[config.mk]
export PLATFORM = ihp-sg13g2
export DESIGN_NAME = sprite_motion_ctrl
export DESIGN_NICKNAME = d
export VERILOG_FILES = /design/src/rtl/sprite_pkg.sv /design/src/rtl/sprite_axis_step.sv /design/src/rtl/sprite_motion_ctrl.sv
export SDC_FILE = /design/constraint.sdc
export NUM_CORES = 1
export LEC_CHECK = 0
export ABC_AREA = 1
export BUFFER_PORTS_ARGS = -buffer_cell sg13g2_buf_4
export CAP_MARGIN = 20
export CORE_ASPECT_RATIO = 1.2
export CORE_MARGIN = 30
export CORE_UTILIZATION = 53
export CTS_CLUSTER_SIZE = 7
export DETAILED_ROUTE_END_ITERATION = 7
export PLACE_DENSITY = 0.78
export SLEW_MARGIN = 20
export SYNTH_ARGS = -nofsm -noshare
export SYNTH_HDL_FRONTEND = slang
export SYNTH_SLANG_ARGS = --single-unit
[constraint.sdc]
create_clock -name clock -period 1.6 [get_ports clock]
set_input_delay 0.32 -clock clock [delete_from_list [all_inputs] [get_ports clock]]
set_output_delay 0.32 -clock clock [all_outputs]
set_load 0.01 [all_outputs]
[src/rtl/sprite_pkg.sv]
// Shared types and constants for the sprite motion controller and its axis stepper.
package sprite_pkg;

    typedef enum logic [1:0] {
        IDLE  = 2'd0,
        RUN   = 2'd1,
        PAUSE = 2'd2
    } state_t;

    localparam int SCREEN_W = 480;
    localparam int SCREEN_H = 272;

    // One extra bit of headroom so pos + step can never wrap before the limit compare.
    typedef logic [9:0] coord_ext_t;

    localparam logic DIR_POS = 1'b0;
    localparam logic DIR_NEG = 1'b1;

endpackage

[src/rtl/sprite_axis_step.sv]
// Combinational single-axis step with clamp-and-bounce at 0 and at limit.
module sprite_axis_step (
    input  logic [8:0] pos,
    input  logic       dir,
    input  logic [2:0] step,
    input  logic [8:0] limit,
    output logic [8:0] pos_next,
    output logic       dir_next,
    output logic       hit
);
    import sprite_pkg::*;

    coord_ext_t pos_ext;
    coord_ext_t step_ext;
    coord_ext_t limit_ext;

    assign pos_ext   = coord_ext_t'(pos);
    assign step_ext  = coord_ext_t'(step);
    assign limit_ext = coord_ext_t'(limit);

    always_comb begin
        pos_next = pos;
        dir_next = dir;
        hit      = 1'b0;
        if (dir == DIR_POS) begin
            if (pos_ext + step_ext >= limit_ext) begin
                pos_next = limit;
                dir_next = DIR_NEG;
                hit      = 1'b1;
            end else begin
                pos_next = pos + {6'd0, step};
            end
        end else begin
            // Reaching exactly zero also counts as a bounce.
            if (pos_ext <= step_ext) begin
                pos_next = 9'd0;
                dir_next = DIR_POS;
                hit      = 1'b1;
            end else begin
                pos_next = pos - {6'd0, step};
            end
        end
    end

endmodule

[src/rtl/sprite_motion_ctrl.sv]
// Frame-rate sprite motion controller: run/pause/restart FSM, key-driven speed,
// per-pulse bounce motion on both axes and a saturating bounce counter.
module sprite_motion_ctrl #(
    parameter int SCREEN_W = sprite_pkg::SCREEN_W,
    parameter int SCREEN_H = sprite_pkg::SCREEN_H,
    parameter int SPRITE_W = 50,
    parameter int SPRITE_H = 100,
    parameter int START_X  = 100,
    parameter int START_Y  = 100,
    parameter int STEP_MAX = 7
) (
    input  logic       clock,
    input  logic       reset,
    input  logic       pulse,
    input  logic       key_start,
    input  logic       key_pause,
    input  logic       key_faster,
    input  logic       key_slower,
    output logic [8:0] sprite_x,
    output logic [8:0] sprite_y,
    output logic [2:0] speed,
    output logic [1:0] state,
    output logic [7:0] bounce_cnt,
    output logic       running
);
    import sprite_pkg::*;

    localparam logic [8:0] MAX_X   = 9'(SCREEN_W - SPRITE_W);
    localparam logic [8:0] MAX_Y   = 9'(SCREEN_H - SPRITE_H);
    localparam logic [8:0] START_X9 = 9'(START_X);
    localparam logic [8:0] START_Y9 = 9'(START_Y);
    localparam logic [2:0] STEP_MAX3 = 3'(STEP_MAX);

    state_t     state_reg, state_next;
    logic [8:0] x_reg, x_next, y_reg, y_next;
    logic       dx_reg, dx_next, dy_reg, dy_next;
    logic [2:0] speed_reg, speed_next;
    logic [7:0] bounce_reg, bounce_next;
    logic       running_reg;
    logic [3:0] key_prev_reg;

    logic [3:0] keys;
    logic [3:0] key_ev;
    logic       start_ev, pause_ev, faster_ev, slower_ev;

    logic [8:0] x_step, y_step;
    logic       dx_step, dy_step, hit_x, hit_y;

    assign keys      = {key_slower, key_faster, key_pause, key_start};
    assign key_ev    = keys & ~key_prev_reg;
    assign start_ev  = key_ev[0];
    assign pause_ev  = key_ev[1];
    assign faster_ev = key_ev[2];
    assign slower_ev = key_ev[3];

    sprite_axis_step u_axis_x (
        .pos      (x_reg),
        .dir      (dx_reg),
        .step     (speed_reg),
        .limit    (MAX_X),
        .pos_next (x_step),
        .dir_next (dx_step),
        .hit      (hit_x)
    );

    sprite_axis_step u_axis_y (
        .pos      (y_reg),
        .dir      (dy_reg),
        .step     (speed_reg),
        .limit    (MAX_Y),
        .pos_next (y_step),
        .dir_next (dy_step),
        .hit      (hit_y)
    );

    always_comb begin
        state_next  = state_reg;
        x_next      = x_reg;
        y_next      = y_reg;
        dx_next     = dx_reg;
        dy_next     = dy_reg;
        bounce_next = bounce_reg;
        speed_next  = speed_reg;

        // Opposing speed keys in the same cycle cancel out.
        if (faster_ev && !slower_ev && speed_reg < STEP_MAX3) begin
            speed_next = speed_reg + 3'd1;
        end else if (slower_ev && !faster_ev && speed_reg > 3'd1) begin
            speed_next = speed_reg - 3'd1;
        end

        case (state_reg)
            IDLE: begin
                if (start_ev) begin
                    state_next = RUN;
                end
            end
            RUN, PAUSE: begin
                if (start_ev) begin
                    state_next  = IDLE;
                    x_next      = START_X9;
                    y_next      = START_Y9;
                    dx_next     = DIR_POS;
                    dy_next     = DIR_POS;
                    bounce_next = 8'd0;
                end else if (pause_ev) begin
                    state_next = (state_reg == RUN) ? PAUSE : RUN;
                end else if (pulse && state_reg == RUN) begin
                    x_next  = x_step;
                    y_next  = y_step;
                    dx_next = dx_step;
                    dy_next = dy_step;
                    if ((hit_x || hit_y) && bounce_reg != 8'hFF) begin
                        bounce_next = bounce_reg + 8'd1;
                    end
                end
            end
            default: begin
                state_next = IDLE;
            end
        endcase
    end

    always_ff @(posedge clock) begin
        if (reset) begin
            state_reg    <= IDLE;
            x_reg        <= START_X9;
            y_reg        <= START_Y9;
            dx_reg       <= DIR_POS;
            dy_reg       <= DIR_POS;
            speed_reg    <= 3'd1;
            bounce_reg   <= 8'd0;
            running_reg  <= 1'b0;
            key_prev_reg <= 4'd0;
        end else begin
            state_reg    <= state_next;
            x_reg        <= x_next;
            y_reg        <= y_next;
            dx_reg       <= dx_next;
            dy_reg       <= dy_next;
            speed_reg    <= speed_next;
            bounce_reg   <= bounce_next;
            running_reg  <= (state_next == RUN);
            key_prev_reg <= keys;
        end
    end

    assign sprite_x   = x_reg;
    assign sprite_y   = y_reg;
    assign speed      = speed_reg;
    assign state      = state_reg;
    assign bounce_cnt = bounce_reg;
    assign running    = running_reg;

endmodule

==> results of run 1 <==
per-stage QoR:
step | total power, mW | area, um2 | setup slack [ns]
floorplan | 1.51 | 5190 | -0.117
global placement | 1.63 | 6180 | -0.178
detailed placement | 1.63 | 6180 | -0.224
CTS | 2.11 | 6640 | -0.132
global route | 2.22 | 6830 | -0.398
finish | 2.12 | 6830 | -0.230
repair_timing:
item                                    CTS  global route
endpoints found under the setup margin   25            28
setup buffers                            29            17
gates resized for setup                  18            28
gates cloned                              0             0
pin swaps                                 4            27
power by group:
group,internal (mW),switching [mW]
combinational,0.158,0.204
sequential,1.27,0.0204
clock,0.240,0.225
total,1.67,0.449
synth_stat cells:
cell	instances
a21oi_1	41
nand2_2	10
nor2_1	30
buf_1	10
a22oi_1	2
a21o_1	2
inv_2	2
buf_16	1
a21oi_2	2
and2_1	2
or2_1	1
xor2_1	6
inv_1	47
nor2b_2	1
nor4_1	1
nand4_1	5
and3_1	1
nor2_2	1
tiehi	1
dfrbpq_1	37
nand2_1	99
nand2b_1	11
o21ai_1	31
xnor2_1	11
nor3_1	7
nor2b_1	12
nand3_1	32
area by class of cell:
type                    count  area [um2]
inverters                  49         278
multi-input cells         308        2820
clock inverters             3        16.3
clock buffers              13         160
flip-flops and latches     37        1820
tie cells                  37         269
repair buffers            152        1470
fillers                   406        2080
worst max path at each step:
stage              from       endpoint  slack (ns)  depth (start not counted)
2_1_floorplan  speed[1]  bounce_cnt[0]       -0.12                         18
3_3_place_gp   speed[1]  bounce_cnt[1]       -0.18                         19
3_5_place_dp   speed[1]  bounce_cnt[7]       -0.22                         19
4_1_cts        speed[1]  bounce_cnt[7]       -0.13                         20
5_1_grt        speed[1]  bounce_cnt[7]       -0.40                         18
6_report       speed[1]  bounce_cnt[7]       -0.23                         20
routing by layer:
layer	GRT usage [%]	wire (um)
Metal3	8.91	4380
Metal5	0	0
Metal4	0.397	921
Metal2	18.4	6460
worst reg2reg max path: cells and delay by family (launching register included):
kind	cells	stage delay, ns
buffers and inverters	3	0.30
AOI/OAI and AO/OA	1	0.08
xor gates and xnor gates	1	0.13
DFF	1	0.21
and+or+nand+nor	15	1.00
kinds of logic after synthesis:
group | Yosys count | synth area share (%)
buffers and inverters | 60 | 7.89
XOR/XNOR | 17 | 5.01
AND/OR/NAND/NOR | 213 | 35.3
flip-flops | 37 | 36.8
AO/OA/AOI/OAI | 78 | 14.8
other | 1 | 0.147
==> key figures, run 1 <==
Clock network
  • CTS Hold Bufs: 0
  • CTS root buffer: buf_4
  • TritonCTS Buffers: 9
  • Clock sink total: 37
  • Htree depth: 3
  • Clock Tree Buf Depth: 2
  • CTS tree: done
  • Clk slew on worst S/H paths: 0.04 ns
  • Clock Latency Late Sink: 0.23 ns

STA
  • Fin crit share: 114%
  • Setup Viol. Count Final: 24
  • Setup ws final: -0.230 ns
  • Worst slew margin: 87.3%
  • RSZ-0062 raised after global routing: true
  • Final count of pins violating max slew: 0
  • Clock skew: 0.00573 ns
  • Measured slew at the worst slew-check pin: 0.319 ns
  • Max-fanout violation count: 0
  • Fmax: 547 MHz
  • Final TNS setup: -3.76 ns
  • Worst hold slack: 0.237 ns
  • Fin. Hold Viols: 0
  • Final worst path period need: 1.83 ns

Floorplanning
  • Num tapcells: 0
  • Die height: 166 um
  • Cell Rows: 27
  • Initial Util: 55.2%
  • DIE WIDTH: 148 um
  • Die area: 24500 um2
  • Ports: 39
  • CORE AREA: 8920 um2

Logic synthesis
  • Post-synthesis sequential area ratio: 36.8%
  • Post-Syn Area: 4920 um2
  • Synth cell types: 27
  • Synth area leader: dfrbpq_1
  • Mean area per synthesized cell: 12.1 um2
  • Flops & latches, synth: 37
  • Post-synth top area share: 36.8%
  • Post-Syn Instances: 406
  • Yosys warning total: 1
  • Top cells by area, synth: dfrbpq_1 37%, nand2_1 15%, a21oi_1 7.6%

Setup path
  • Top Family by Delay on Critical Path: simple AND/OR/NAND/NOR gates
  • Critical path fanouts, max: 8
  • FF-to-FF path depth: 20
  • Slowest stage delay, CP: 0.21 ns
  • Cell mode on critical path: nand2_2
  • Worst setup SP type: flip-flop
  • Critical path class: flip-flop to flip-flop
  • Crit. End Element: flip-flop
  • Worst reg2reg setup slack: -0.23 ns
  • Worst path slowest cell: dfrbpq_2
  • Critical path required time: 1.70 ns
  • Crit-path cells: buf_8 > xor2_1 > nand2_2 > nand2_2 > nand2_2 > nand2_2 > nand3_1 > buf_2 > nor2_2 > nand2_2 > nand2_2 > nand3_1 > nand2_2 > nand2_2 > a21oi_2 > nand2_2 > buf_8 > nand3_1 > nand2_1 > nor2b_1
  • Reg-to-Reg Start: speed[1]
  • Worst r2r dst: bounce_cnt[7]
  • CP bufs+invs: 3
  • WP data arrival: 1.93 ns

Power
  • PD cells: 310 nW/um2
  • Peak supply drop: 3.95 mV
  • LEAKAGE: 175 nW

Global route
  • Largest net degree at the start of global routing: 9
  • Global Route Usage Sum: 6.63%
  • Initial antenna violation count: 0
  • First-pass GRT wire length: 18700 um
  • Via count of the first global-routing pass: 3049
  • Grt total ovfl: 0

Drt
  • DR pass1 iterations: 4
  • DRT antenna net count: 0
  • Routed WL: 11800 um
  • DRC violations left: 0
  • Via density: 5.44
  • DRT iter0 DRCs: 248
  • Drt wl/cell: 19.6 um
  • Routed via count: 3259

Layout
  • Final core utilization: 76.6%
  • Commonest non-fill, non-tap cell in the layout: buf_1
  • Share of layout cells above drive strength 1: 18.4%
  • # diodes: 0
  • P&R area growth vs syn: 38.8%
  • Final Net Count: 601
  • Most frequent cells in the layout: 101 x buf_1, 86 x nand2_1, 48 x inv_1, 48 x buf_4, 37 x tiehi
  • Final non-filler cell total: 599

Min path
  • Hold path depth: 2
  • Hold Crit Endpoint: sprite_y[1]
  • Worst Hold Class: primary input to flip-flop
  • HP Start: reset

Job
  • Max Cap Viol: 0

Run status
  • Failing checks: setup timing
  • Outcome: finished, violations left

Placed design
  • Post-DP HPWL: 8760 um
  • Post-Place Cells: 545
  • Final Wtd Congestion: 0.510
  • I/O Buffers: 38
(Power assumes the default switching activity.)
==> inputs of run 2 (changes only) <==
- PLACE_DENSITY: 0.78 -> 0.76
==> run 2 against run 1 <==
  * The run still ends with setup timing unresolved
  * Die area stayed put
  * Design area is 0.35% higher
  * Clock skew is 0.0096 ns higher
  * Clock power is 2% higher
  * Core utilization is 0.26 points higher
  * Clock-buffer cell count is 1 lower
  * Critical path depth is 1 lower
  * Non-clock buffer count is 1 lower
  * Hold slack better by 0.0033 ns
  * Final cell count is 0.33% lower
  * Setup slack better by 0.025 ns
  * Sequential share of layout area is 0.092 points lower
  * Highest routed layer is now Metal5
==> key figures, run 2 (same netlist as run 1, synthesis figures left out) <==
Clock network
  • TritonCTS Buffers: 9 (unchanged)
  • CTS tree: done
  • Clock sink total: 37 (unchanged)
  • Clock Tree Buf Depth: 2 (unchanged)
  • CTS root buffer: buf_4
  • Clk slew on worst S/H paths: 0.04 ns (about the same)
  • Clock Latency Late Sink: 0.24 ns (about the same)
  • Htree depth: 3 (unchanged)

Layout
  • Most frequent cells in the layout: 100 x buf_1, 79 x nand2_1, 50 x buf_4
  • Final non-filler cell total: 597 (-0.33%)
  • P&R area growth vs syn: 39.3%
  • Final instance area: 6850 um2 (+0.35%)
  • # diodes: 0 (unchanged)
  • Share of layout cells above drive strength 1: 20.6% (+2.2 points)
  • FILL cells: 432 (+6.4%)
  • Final Net Count: 600 (-0.17%)
  • Final core utilization: 76.9% (+0.26 points)
  • Commonest non-fill, non-tap cell in the layout: buf_1

STA
  • Final worst path period need: 1.81 ns (-0.0245 ns)
  • RSZ-0062 raised after global routing: true
  • Fin crit share: 113% (-1.5 points)
  • Fin. Hold Viols: 0 (unchanged)
  • Max-fanout violation count: 0 (unchanged)
  • Fmax: 554 MHz (+1.4%)
  • Worst slew margin: 91.1% (+3.8 points)
  • Final count of pins violating max slew: 0 (unchanged)
  • Measured slew at the worst slew-check pin: 0.224 ns (-0.0952 ns)
  • Setup Viol. Count Final: 22 (-8.3%)
  • Setup ws final: -0.205 ns (+0.0245 ns)
  • Clock skew: 0.0153 ns (+0.00959 ns)

Global route
  • Via count of the first global-routing pass: 3021 (-0.92%)
  • Grt total ovfl: 0 (unchanged)
  • Metal2 usage: 19.3% (+0.93 points)
  • GR Metal3 Demand/Resource: 8.74% (-0.17 points)
  • Initial antenna violation count: 0 (unchanged)
  • Global Route Usage Sum: 6.74% (+0.11 points)
  • Largest net degree at the start of global routing: 9 (unchanged)
  • First-pass GRT wire length: 18700 um (about the same)
  • GR Util Metal4: 0.208% (-0.19 points)
  • Top Usage Layer GRT: Metal2

Setup path
  • Worst setup SP type: flip-flop
  • FF-to-FF path depth: 19 (-5.0%)
  • Critical path required time: 1.72 ns (+0.02 ns)
  • Critical path class: flip-flop to flip-flop
  • Crit. End Element: flip-flop
  • Critical path fanouts, max: 5 (-3)
  • Reg-to-Reg Start: speed[1]
  • Worst r2r dst: bounce_cnt[3]
  • WP data arrival: 1.93 ns (about the same)
  • Worst reg2reg setup slack: -0.21 ns (+0.02 ns)

Power
  • LEAKAGE: 169 nW (-3.5%)
  • Int Pwr: 1.67 mW (-0.23%)
  • Sequential power share: 60.6% (-0.4 points)
  • PD cells: 311 nW/um2 (+0.33%)
  • Switching Fraction: 21.9% (+0.71 points)
  • Peak supply drop: 5.08 mV (+29%)
  • Clk pwr share: 22.1% (+0.2 points)
  • Combinational share of power: 17.3% (+0.2 points)
  • Total Power: 2.13 mW (+0.68%)
  • Sw Pwr: 467 uW (+4.1%)

Drt
  • DRT iter0 DRCs: 244 (-1.6%)
  • Routed WL: 12200 um (+3.4%)
  • DRT antenna net count: 0 (unchanged)
  • Routed via count: 3231 (-0.86%)
  • Via density: 5.41 (-0.53%)
  • DRC violations left: 0 (unchanged)
  • Drt wl/cell: 20.4 um (+3.8%)
  • DR pass1 iterations: 5 (+1)

Placed design
  • Post-DP HPWL: 8750 um (about the same)
  • Placed Area: 6190 um2 (+0.15%)
  • I/O Buffers: 38 (unchanged)
  • Post-Place Cells: 546 (+0.18%)
  • Final Wtd Congestion: 0.509 (-0.20%)
  • Dpl ws: -0.201 ns (+0.0233 ns)

Run status
  • Outcome: finished, violations left
  • Failing checks: setup timing

Floorplanning
  • Num tapcells: 0 (unchanged)
  • Die area: 24500 um2 (unchanged)
  • Initial Util: 55.2% (unchanged)
  • DIE WIDTH: 148 um (unchanged)
  • Cell Rows: 27 (unchanged)
  • CORE AREA: 8920 um2 (unchanged)
  • Die height: 166 um (unchanged)
  • Ports: 39 (unchanged)

Min path
  • Hold path depth: 2 (unchanged)
  • Hold Crit Endpoint: key_prev_reg[0]
  • HP Start: reset
  • Worst Hold Class: primary input to flip-flop

Job
  • Max Cap Viol: 0 (unchanged)
## run 2: timing repair
item,4_1_cts,5_1_grt
gates resized for setup,13,41
hold buffers,0,0
setup endpoints to repair,19,28
pin swaps,10,25
setup buffers,26,44
## run 2: final cells by class
| class | instances | area (um2) | area share (%) |
|---|---|---|---|
| clock inverters | 3 | 16.3 | 0.238 |
| multi-input cells | 308 | 2880 | 42.0 |
| flip-flops and latches | 37 | 1820 | 26.5 |
| repair buffers | 151 | 1450 | 21.1 |
| inverters | 49 | 274 | 4.00 |
| clock buffers | 12 | 152 | 2.22 |
| tie cells | 37 | 269 | 3.92 |
## run 2: worst max-delay path, cell delays in order, from the launching register on
cell and delay (ns):
dfrbpq_2 0.21, buf_8 0.08, xor2_1 0.13, nand2_2 0.08
nand2_2 0.05, nand2_2 0.06, nand2_2 0.05, nand3_1 0.07
buf_4 0.10, xnor2_1 0.11, nand2_1 0.06, nand3_1 0.13
nand2_2 0.08, nand2_2 0.06, a21oi_2 0.08, nand2_2 0.08
nand2_2 0.05, buf_4 0.11, nand2_1 0.05, nor2b_1 0.07
## run 2: power by group through the flow
stage | registers [mW] | logic [mW] | clock network (mW)
after floorplan | 1.31 | 0.194 | 0
after global placement | 1.30 | 0.324 | 0
after detailed placement | 1.31 | 0.330 | 0
after CTS | 1.29 | 0.347 | 0.486
after global routing | 1.29 | 0.406 | 0.524
final | 1.29 | 0.369 | 0.472
## run 2: stage by stage
step           hold slack [ns]  TNS (ns)
2_1_floorplan            0.302    -0.939
3_3_place_gp             0.295     -1.77
3_5_place_dp             0.298     -2.01
4_1_cts                  0.221     -1.13
5_1_grt                  0.211     -6.25
6_report                 0.240     -2.76
## run 2: per-layer routing
metal | routed length [um] | up-vias
Metal1 | - | 1676
Metal2 | 6550 | 1407
Metal3 | 4510 | 144
Metal4 | 1090 | 4
Metal5 | 18 | -
## run 2: worst max-delay path by stage
stage | start | slack (ns) | to
2_1_floorplan | speed[1] | -0.12 | bounce_cnt[0]
3_3_place_gp | speed[2] | -0.18 | bounce_cnt[6]
3_5_place_dp | speed[2] | -0.20 | bounce_cnt[3]
4_1_cts | speed[1] | -0.11 | bounce_cnt[3]
5_1_grt | speed[1] | -0.34 | bounce_cnt[2]
6_report | speed[1] | -0.21 | bounce_cnt[3]
==> inputs of run 3 (changes only) <==
- CELL_PAD_IN_SITES_DETAIL_PLACEMENT: default -> 0
- CELL_PAD_IN_SITES_GLOBAL_PLACEMENT: default -> 1
- CORE_UTILIZATION: 53 -> 48
- PLACE_DENSITY: 0.76 -> 0.86
- SLEW_MARGIN: 20 -> 15
- clock period: 1.6 -> 2.2 ns (I/O delays scaled with it)
==> run 3 against run 2 <==
  * Core utilization decreased by 18 points
  * Critical path depth is 2 lower
  * Hold slack better by 0.083 ns
  * The flow now finishes without violations
  * Non-clock buffer count is 88 lower
==> key figures, run 3 (same netlist as run 1, synthesis figures left out) <==
Run status
  • Outcome: completed

Layout
  • # diodes: 0 (unchanged)
  • Most frequent cells in the layout: 98 x nand2_1, 50 x inv_1, 47 x buf_4
  • Multi-input gate area: 2720 um2 (-5.7%)
  • Sequential cell area: 1820 um2 (-0.10%)
  • Final Net Count: 512 (-15%)
  • Commonest non-fill, non-tap cell in the layout: nand2_1
  • P&R area growth vs syn: 21.0%
  • FILL cells: 597 (+38%)
  • Share of layout cells above drive strength 1: 13.2% (-7.4 points)

Setup path
  • Cell mode on critical path: nand2_1
  • Critical path class: flip-flop to flip-flop
  • FF-to-FF path depth: 17 (-2)
  • Critical path fanouts, max: 8 (+3)
  • Top Family by Delay on Critical Path: simple AND/OR/NAND/NOR gates
  • WP data arrival: 2.12 ns (+0.19 ns)
  • Worst r2r dst: bounce_cnt[7]
  • Worst path slowest cell: dfrbpq_1
  • Worst setup SP type: flip-flop
  • Crit-path cells: nand2_1 > o21ai_1 > nand2_1 > nand2_1 > nand3_1 > nor2b_1 > nand3_1 > nand2_1 > nor3_1 > nor2b_2 > nand3_1 > nand2_1 > nand2_2 > buf_2 > nand3_1 > nand2_1 > nor2b_1
  • CP bufs+invs: 1 (-2)
  • Reg-to-Reg Start: speed[0]
  • Worst reg2reg setup slack: 0.19 ns (+0.40 ns)
  • Slowest stage delay, CP: 0.24 ns (+0.03 ns)
  • Crit. End Element: flip-flop
  • Critical path required time: 2.31 ns (+0.59 ns)

STA
  • Final TNS setup: 0 ns (+2.76 ns)
  • Setup ws final: 0.190 ns (+0.395 ns)
  • Final worst path period need: 2.01 ns (+0.205 ns)
  • Worst slew margin: 89.6% (-1.4 points)
  • Fin crit share: 91.3% (-21 points)
  • Measured slew at the worst slew-check pin: 0.260 ns (+0.0359 ns)
  • Fmax: 498 MHz (-10%)
  • Max-fanout violation count: 0 (unchanged)
  • Clock skew: 0.0102 ns (-0.00509 ns)
  • RSZ-0062 raised after global routing: false
  • Final count of pins violating max slew: 0 (unchanged)
  • Setup Viol. Count Final: 0 (-100%)
  • Fin. Hold Viols: 0 (unchanged)

Clock network
  • Htree depth: 3 (unchanged)
  • CTS root buffer: buf_4
  • TritonCTS Buffers: 9 (unchanged)
  • Clock Tree Buf Depth: 2 (unchanged)
  • Clk slew on worst S/H paths: 0.04 ns (about the same)
  • Clock Latency Late Sink: 0.23 ns (about the same)
  • Clock sink total: 37 (unchanged)
  • CTS tree: done

Floorplanning
  • Die height: 171 um (+3.2%)
  • Initial Util: 48.7% (-6.5 points)
  • CORE AREA: 10100 um2 (+13%)
  • Cell Rows: 29 (+7.4%)
  • DIE WIDTH: 152 um (+3.0%)
  • Die area: 26100 um2 (+6.4%)
  • Num tapcells: 0 (unchanged)
  • Ports: 39 (unchanged)

Power
  • LEAKAGE: 279 nW (+65%)
  • Total Power: 1.48 mW (-30%)
  • PD cells: 249 nW/um2 (-20%)
  • Peak supply drop: 2.68 mV (-47%)

Job
  • Max Cap Viol: 0 (unchanged)

Drt
  • DR pass1 iterations: 4 (-1)
  • Via density: 5.43 (+0.38%)
  • Metal4 wire length: 295 um (-73%)
  • Routed WL: 10600 um (-13%)
  • DRT iter0 DRCs: 153 (-37%)
  • Drt wl/cell: 20.9 um (+2.5%)
  • Metal3 wire len: 4140 um (-8.1%)
  • DRT antenna net count: 0 (unchanged)
  • DRC violations left: 0 (unchanged)
  • WL Metal2: 6130 um (-6.4%)
  • Routed via count: 2749 (-15%)

Global route
  • Initial antenna violation count: 0 (unchanged)
  • Largest net degree at the start of global routing: 9 (unchanged)
  • First-pass GRT wire length: 16900 um (-9.5%)
  • Grt total ovfl: 0 (unchanged)
  • Via count of the first global-routing pass: 2668 (-12%)
  • Global Route Usage Sum: 5.74% (-1.0 points)

Min path
  • Hold Crit Endpoint: sprite_y[8]
  • Hold path depth: 2 (unchanged)
  • HP Start: sprite_y[8]
  • Worst Hold Class: flip-flop to flip-flop

Placed design
  • I/O Buffers: 38 (unchanged)
  • Post-DP HPWL: 8410 um (-4.0%)
  • Final Wtd Congestion: 0.484 (-4.9%)
  • Dpl ws: 0.0520 ns (+0.253 ns)
-- run 3: worst register-to-register path, delay by kind of cell (launching register included) --
kind | cells | stage delay [ns]
buffers and inverters | 1 | 0.13
and+or+nand+nor | 15 | 1.35
DFF | 1 | 0.24
AOI/OAI and AO/OA | 1 | 0.17
-- run 3: worst max-delay path by stage --
| stage | startpoint | end | depth (start not counted) |
|---|---|---|---|
| floorplan | speed[1] | bounce_cnt[0] | 18 |
| global placement | speed[2] | bounce_cnt[3] | 18 |
| detailed placement | speed[2] | bounce_cnt[7] | 18 |
| CTS | speed[2] | bounce_cnt[7] | 18 |
| global route | speed[0] | bounce_cnt[0] | 17 |
| finish | speed[0] | bounce_cnt[7] | 17 |
-- run 3: what timing repair did --
item,CTS,global route
setup endpoints to repair,0,8
setup buffers,0,3
hold endpoints to repair,0,0
gates resized for setup,0,4
hold buffers,0,0
-- run 3: area by class of cell --
| type | instances | share of cell area, % |
|---|---|---|
| clock buffer | 9 | 2.19 |
| clock inverter | 3 | 0.274 |
| inverter | 49 | 4.54 |
| multi-input combinational | 308 | 45.6 |
| sequential | 37 | 30.5 |
| tie | 37 | 4.51 |
| timing repair buffer | 63 | 12.3 |
-- run 3: power by group --
group	switching (mW)	total [mW]	internal (mW)
combinational	0.128	0.218	0.0894
sequential	0.0176	0.942	0.924
clock	0.170	0.325	0.154
total	0.316	1.48	1.17
-- run 3: layer usage --
metal	track usage [%]	vias up	share of wire [%]
Metal1	-	1502	-
Metal2	16.3	1198	58
Metal3	7.79	49	39
Metal4	0	0	2.8
Metal5	0	-	0
-- run 3: metrics by stage --
stage / instance area, um2 / utilization (%) / std cells / hold slack (ns)
2_1_floorplan: 5180 / - / 442 / 0.302
3_3_place_gp: 5780 / 57.2 / 491 / 0.299
3_5_place_dp: 5780 / 57.2 / 491 / 0.312
4_1_cts: 5920 / 58.6 / 503 / 0.325
5_1_grt: 5950 / 58.9 / 506 / 0.337
6_report: 5950 / 58.9 / 506 / 0.323
